$ cat src/rtl/shift_add_mult_seq.sv
// Sequential shift/add multiplier that forms one partial product per clock, with valid/ready on both sides.
// Define MULT_SIGNED_EN to treat a/b as two's complement (sign-magnitude internally); otherwise operands are unsigned.
//
// state | meaning
// IDLE  | waiting for operands, in_ready=1
// BUSY  | one shift/add step per clock, WIDTH steps total
// DONE  | product presented, held until out_ready

module shift_add_mult_seq #(
   parameter int WIDTH = 8
) (
   input  logic                 clk,
   input  logic                 rst_n,
   input  logic                 in_valid,
   output logic                 in_ready,
   input  logic [WIDTH-1:0]     a,
   input  logic [WIDTH-1:0]     b,
   output logic                 out_valid,
   input  logic                 out_ready,
   output logic [2*WIDTH-1:0]   product,
   output logic                 busy
);

   localparam int CW = $clog2(WIDTH);

   typedef enum logic [1:0] {
      IDLE = 2'd0,
      BUSY = 2'd1,
      DONE = 2'd2
   } state_t;

   state_t              state, state_nxt;
   logic [2*WIDTH:0]    acc, acc_nxt;
   logic [WIDTH-1:0]    mcand, mcand_nxt;
   logic [CW-1:0]       cnt, cnt_nxt;

   logic [WIDTH:0]      sum;
   logic [2*WIDTH:0]    acc_step;
   logic [2*WIDTH:0]    acc_final;
   logic [WIDTH-1:0]    a_load;
   logic [WIDTH-1:0]    b_load;
   logic                last_step;

`ifdef MULT_SIGNED_EN
   logic                neg, neg_nxt;

   // Magnitude of -2^(W-1) is 2^(W-1), which still fits in WIDTH unsigned bits.
   assign a_load    = a[WIDTH-1] ? (~a + 1'b1) : a;
   assign b_load    = b[WIDTH-1] ? (~b + 1'b1) : b;
   assign acc_final = neg ? {1'b0, (~acc_step[2*WIDTH-1:0] + 1'b1)} : acc_step;
`else
   assign a_load    = a;
   assign b_load    = b;
   assign acc_final = acc_step;
`endif

   // Upper half is always < 2^WIDTH before the add, so the WIDTH+1-bit sum cannot overflow.
   assign sum       = acc[0] ? (acc[2*WIDTH:WIDTH] + {1'b0, mcand}) : acc[2*WIDTH:WIDTH];
   assign acc_step  = {sum, acc[WIDTH-1:0]} >> 1;
   assign last_step = (cnt == CW'(WIDTH-1));

   always_ff @(posedge clk or negedge rst_n) begin
      if (!rst_n) begin
         state <= IDLE;
         acc   <= '0;
         mcand <= '0;
         cnt   <= '0;
      end else begin
         state <= state_nxt;
         acc   <= acc_nxt;
         mcand <= mcand_nxt;
         cnt   <= cnt_nxt;
      end
   end

`ifdef MULT_SIGNED_EN
   always_ff @(posedge clk or negedge rst_n) begin
      if (!rst_n) begin
         neg <= 1'b0;
      end else begin
         neg <= neg_nxt;
      end
   end
`endif

   always_comb begin
      state_nxt = state;
      acc_nxt   = acc;
      mcand_nxt = mcand;
      cnt_nxt   = cnt;
`ifdef MULT_SIGNED_EN
      neg_nxt   = neg;
`endif
      case (state)
         IDLE: begin
            if (in_valid) begin
               mcand_nxt = a_load;
               acc_nxt   = {{(WIDTH+1){1'b0}}, b_load};
               cnt_nxt   = '0;
`ifdef MULT_SIGNED_EN
               neg_nxt   = a[WIDTH-1] ^ b[WIDTH-1];
`endif
               state_nxt = BUSY;
            end
         end
         BUSY: begin
            cnt_nxt = cnt + CW'(1);
            if (last_step) begin
               acc_nxt   = acc_final;
               state_nxt = DONE;
            end else begin
               acc_nxt   = acc_step;
            end
         end
         DONE: begin
            if (out_ready) begin
               state_nxt = IDLE;
            end
         end
         default: begin
            state_nxt = IDLE;
         end
      endcase
   end

   assign in_ready  = (state == IDLE);
   assign out_valid = (state == DONE);
   assign busy      = (state == BUSY) || (state == DONE);
   assign product   = (state == DONE) ? acc[2*WIDTH-1:0] : '0;

endmodule

$ cat config.mk
export PLATFORM = asap7
export DESIGN_NAME = shift_add_mult_seq
export DESIGN_NICKNAME = d
export VERILOG_FILES = /design/src/rtl/shift_add_mult_seq.sv
export SDC_FILE = /design/constraint.sdc
export NUM_CORES = 1
export LEC_CHECK = 0
export BUFFER_PORTS_ARGS = -buffer_cell BUFx2_ASAP7_75t_R
export CAP_MARGIN = 10
export CORE_ASPECT_RATIO = 0.6
export CORE_MARGIN = 2.5
export CORE_UTILIZATION = 45
export CORNER = TC
export DETAILED_ROUTE_END_ITERATION = 10
export PLACE_DENSITY = 0.77
export SLEW_MARGIN = 20
export SYNTH_ARGS = -nofsm -noshare
export SYNTH_HDL_FRONTEND = slang
export SYNTH_SLANG_ARGS = --single-unit
export TNS_END_PERCENT = 10
$ cat constraint.sdc
# times in ps, capacitances in fF
create_clock -name clk -period 360 [get_ports clk]
set_input_delay 18 -clock clk [delete_from_list [all_inputs] [get_ports clk]]
set_output_delay 18 -clock clk [all_outputs]
set_load 3 [all_outputs]
==> impl_metrics.py <==
metrics = {
    "status": {
        "outcome": "completed",
    },
    "floorplan": {
        "die_w_um": 15.1,
        "row_count": 21,
        "core_um2": 56.6,
        "start_util_pct": 48.2,
        "die-area_um2": 166,
        "fp.dieH_um": 11.0,
        "ioPinCount": 39,
    },
    "power_and_ir_drop": {
        "combPwrFrac_pct": 54.7,
        "power.share.clock_pct": 11.0,
        "ir_worst_vdd_uv": 7290,
        "power.density_nw_per_um2": 19400,
        "p_int_uw": 387,
        "swShare_pct": 41.8,
        "p_switching_uw": 277,
        "p_leak_uw": 0.0236,
        "power_frac_seq_pct": 34.2,
    },
    "synthesis": {
        "synth.avg_cell_area_um2": 0.139,
        "synth_comb_area_leader": "compound AO/OA/AOI/OAI gates",
        "yosys.area_share.simple_pct": 21.7,
        "ys_types": 27,
        "ys_ff_latch": 29,
        "yosysWarnings": 1,
        "ys_seq_area_share_pct": 40.2,
        "netlist_instances": 196,
        "synth_adder_area_share_pct": 3.15,
        "synth_compound_area_share_pct": 22.5,
        "synth-xor-area-share_pct": 6.51,
        "netlist_area_um2": 27.3,
    },
    "global_route": {
        "overflow": 0,
        "grt_pass1_wl_um": 945,
        "grt_pass1_vias": 1850,
        "grt.total_usage_pct": 4.30,
        "grt_max_degree": 30,
    },
    "critical_path": {
        "cp_data_required_time_ps": 342,
        "crit_type": "flip-flop to output port",
        "startpoint_type": "flip-flop",
        "timing.critical_path.mode_cell": "NAND2x1",
        "critPathArrivalTime_ps": 306,
        "cp_max_fo": 18,
        "critPathCaptureType": "output port",
        "cp_slowest_stage_delay_ps": 89,
        "crit_path_cell_trace": "NAND2x1, BUFx3, NAND2x1, BUFx2",
        "slowest_stage": "DFFASRHQNx1",
    },
    "sta": {
        "worst_pin_slew_ps": 168,
        "fin_crit_ps": 324,
        "post-route-period-util_pct": 89.9,
        "rsz0062_at_grt": "false",
        "hold-worst-slack_ps": 2.18,
        "setup_ws_ps": 36.4,
        "max_freq_ghz": 3.09,
        "finalHoldViolations": 0,
        "setup_viol": 0,
        "setup_tns_ps": 0,
        "clock_skew_ps": 4.65,
        "slew_headroom_pct": 47.5,
        "slew_violations": 0,
    },
    "clock_network": {
        "cts-root-buf": "BUFx2",
        "cts_tree": "done",
        "postCtsSetupRepairBufs": 0,
        "cts_made_buffers": 5,
        "htreeDepth": 2,
        "clock_latency_ps": 50,
        "clk_pin_slew_worst_paths_ps": 28,
        "clock_sinks": 29,
        "clockBufferDepth": 2,
    },
    "cells_and_area": {
        "drive_above_1_share_pct": 38.1,
        "diodes": 0,
        "fin_nets": 301,
        "final_core_util_pct": 60.4,
        "area_growth_pct": 25.2,
    },
    "flow_run": {
        "maxCapViolCount": 0,
    },
    "placement": {
        "place_congestion": 0.547,
        "port_buffers": 38,
        "dp_hpwl_um": 443,
        "place_ws_ps": 46.7,
    },
    "worst_hold_path": {
        "hold_class": "primary input to flip-flop",
    },
    "routing": {
        "drtIter0Drc": 70,
        "vias": 2122,
        "routedWlPerCell_um": 1.82,
        "avgViaCountPerCell": 6.57,
        "ant_nets": 0,
        "dr.pass1.iters": 3,
        "wirelength_um": 587,
        "drc_errors": 0,
    },
}
cell families (layout without fill, tap and decap cells):
| logic type | Yosys count | count (layout) |
|---|---|---|
| flops | 29 | 29 |
| buf+inv | 27 | 84 |
| compound gates | 55 | 55 |
| xor+xnor | 11 | 11 |
| fa+ha+maj | 6 | 6 |
| other cells | 1 | 29 |
| simple gates | 67 | 67 |
registers in the layout (all words and copies together), names as in the netlist:
name   flops
state      2
acc       16
mcand      8
cnt        3
cell usage after synthesis:
master	number	area, µm²
BUFx4f	1	0.117
DFFASRHQNx1	29	11.0
FAx1	1	0.204
OAI22x1	3	0.437
AO21x1	12	1.05
XOR2x2	5	0.802
NAND2x1	15	1.31
TIEHIx1	1	0.0437
AOI21x1	8	0.933
XNOR2x2	5	0.802
OA222x2	1	0.175
OAI21x1	8	0.933
XNOR2x1	1	0.175
AND4x1	2	0.204
BUFx2	11	0.802
OR3x1	11	0.962
OA211x2	9	1.05
OR4x1	2	0.204
OA21x2	6	0.612
AND3x1	12	1.05
OR2x2	4	0.350
INVx1	15	0.656
NOR2x1	18	1.57
AO32x1	6	0.700
AND2x2	3	0.262
AO22x1	2	0.262
MAJx2	5	0.656
metal layers:
metal  wire length, µm  vias up  track usage (%)  share of wire [%]
M7                   0        -                0                  0
M1                   -      815                -                  -
M5                  26        0             1.29                4.4
M3                 264      145             7.48                 45
M6                   0        0                0                  0
M4                  64       27             2.04                 11
M2                 231     1135             10.3                 39
critical path, delay by kind of cell (launching register included):
kind          cells  cell delay (ps)
simple gates      2               94
flops             1               89
buf+inv           2               72
path summary, 6_finish.rpt:
check	start	cells after the start	slack, ps	end
max in group asynchronous	rst_n	3	309	acc[10]
min in group asynchronous	rst_n	3	14	mcand[6]
hold reg to reg	cnt[2]	1	59	cnt[2]
setup / recovery	state[1]	4	36	busy
hold / removal	a[2]	3	2	mcand[2]
setup reg to reg	mcand[0]	8	46	acc[11]
stage by stage:
step / power [µW] / cell area [µm²] / cells
6_report: 664 / 34.2 / 323
5_1_grt: 692 / 34.2 / 323
4_1_cts: 665 / 33.7 / 316
3_5_place_dp: 590 / 32.1 / 297
3_3_place_gp: 586 / 32.1 / 297
2_1_floorplan: 549 / 28.5 / 224
power by group through the flow:
stage               Clock, µW  Combinational [µW]  Sequential [µW]
floorplan                   0                 331              218
CTS                      74.0                 364              227
detailed placement          0                 360              230
global placement            0                 357              229
finish                   73.4                 364              227
global route             77.4                 381              233
what timing repair did:
action / 4_1_cts / 5_1_grt
resized for setup: 0 / 0
endpoints found under the hold margin: 38 / 11
hold buffers: 11 / 7
cell usage in the layout, fill, tap and decap left out, types with 6 or more instances in the layout:
cell and n:
OAI21x1 8, AND3x1 12, AO21x1 12, OA21x2 6, NOR2x1 18, AOI21x1 8
AO32x1 6, OR3x1 11, NAND2x1 15, INVx1 15, OA211x2 9, TIEHIx1 29
DFFASRHQNx1 29, BUFx2 62
final cells by class:
cell class,instances,area [µm²]
Fill cell,305,22.4
Multi-Input combinational cell,139,14.7
Sequential cell,29,11.0
Timing Repair Buffer,61,4.52
Tie cell,29,1.27
Tap cell,42,1.22
Clock buffer,8,0.846
Inverter,15,0.656
(Power assumes the default switching activity.)
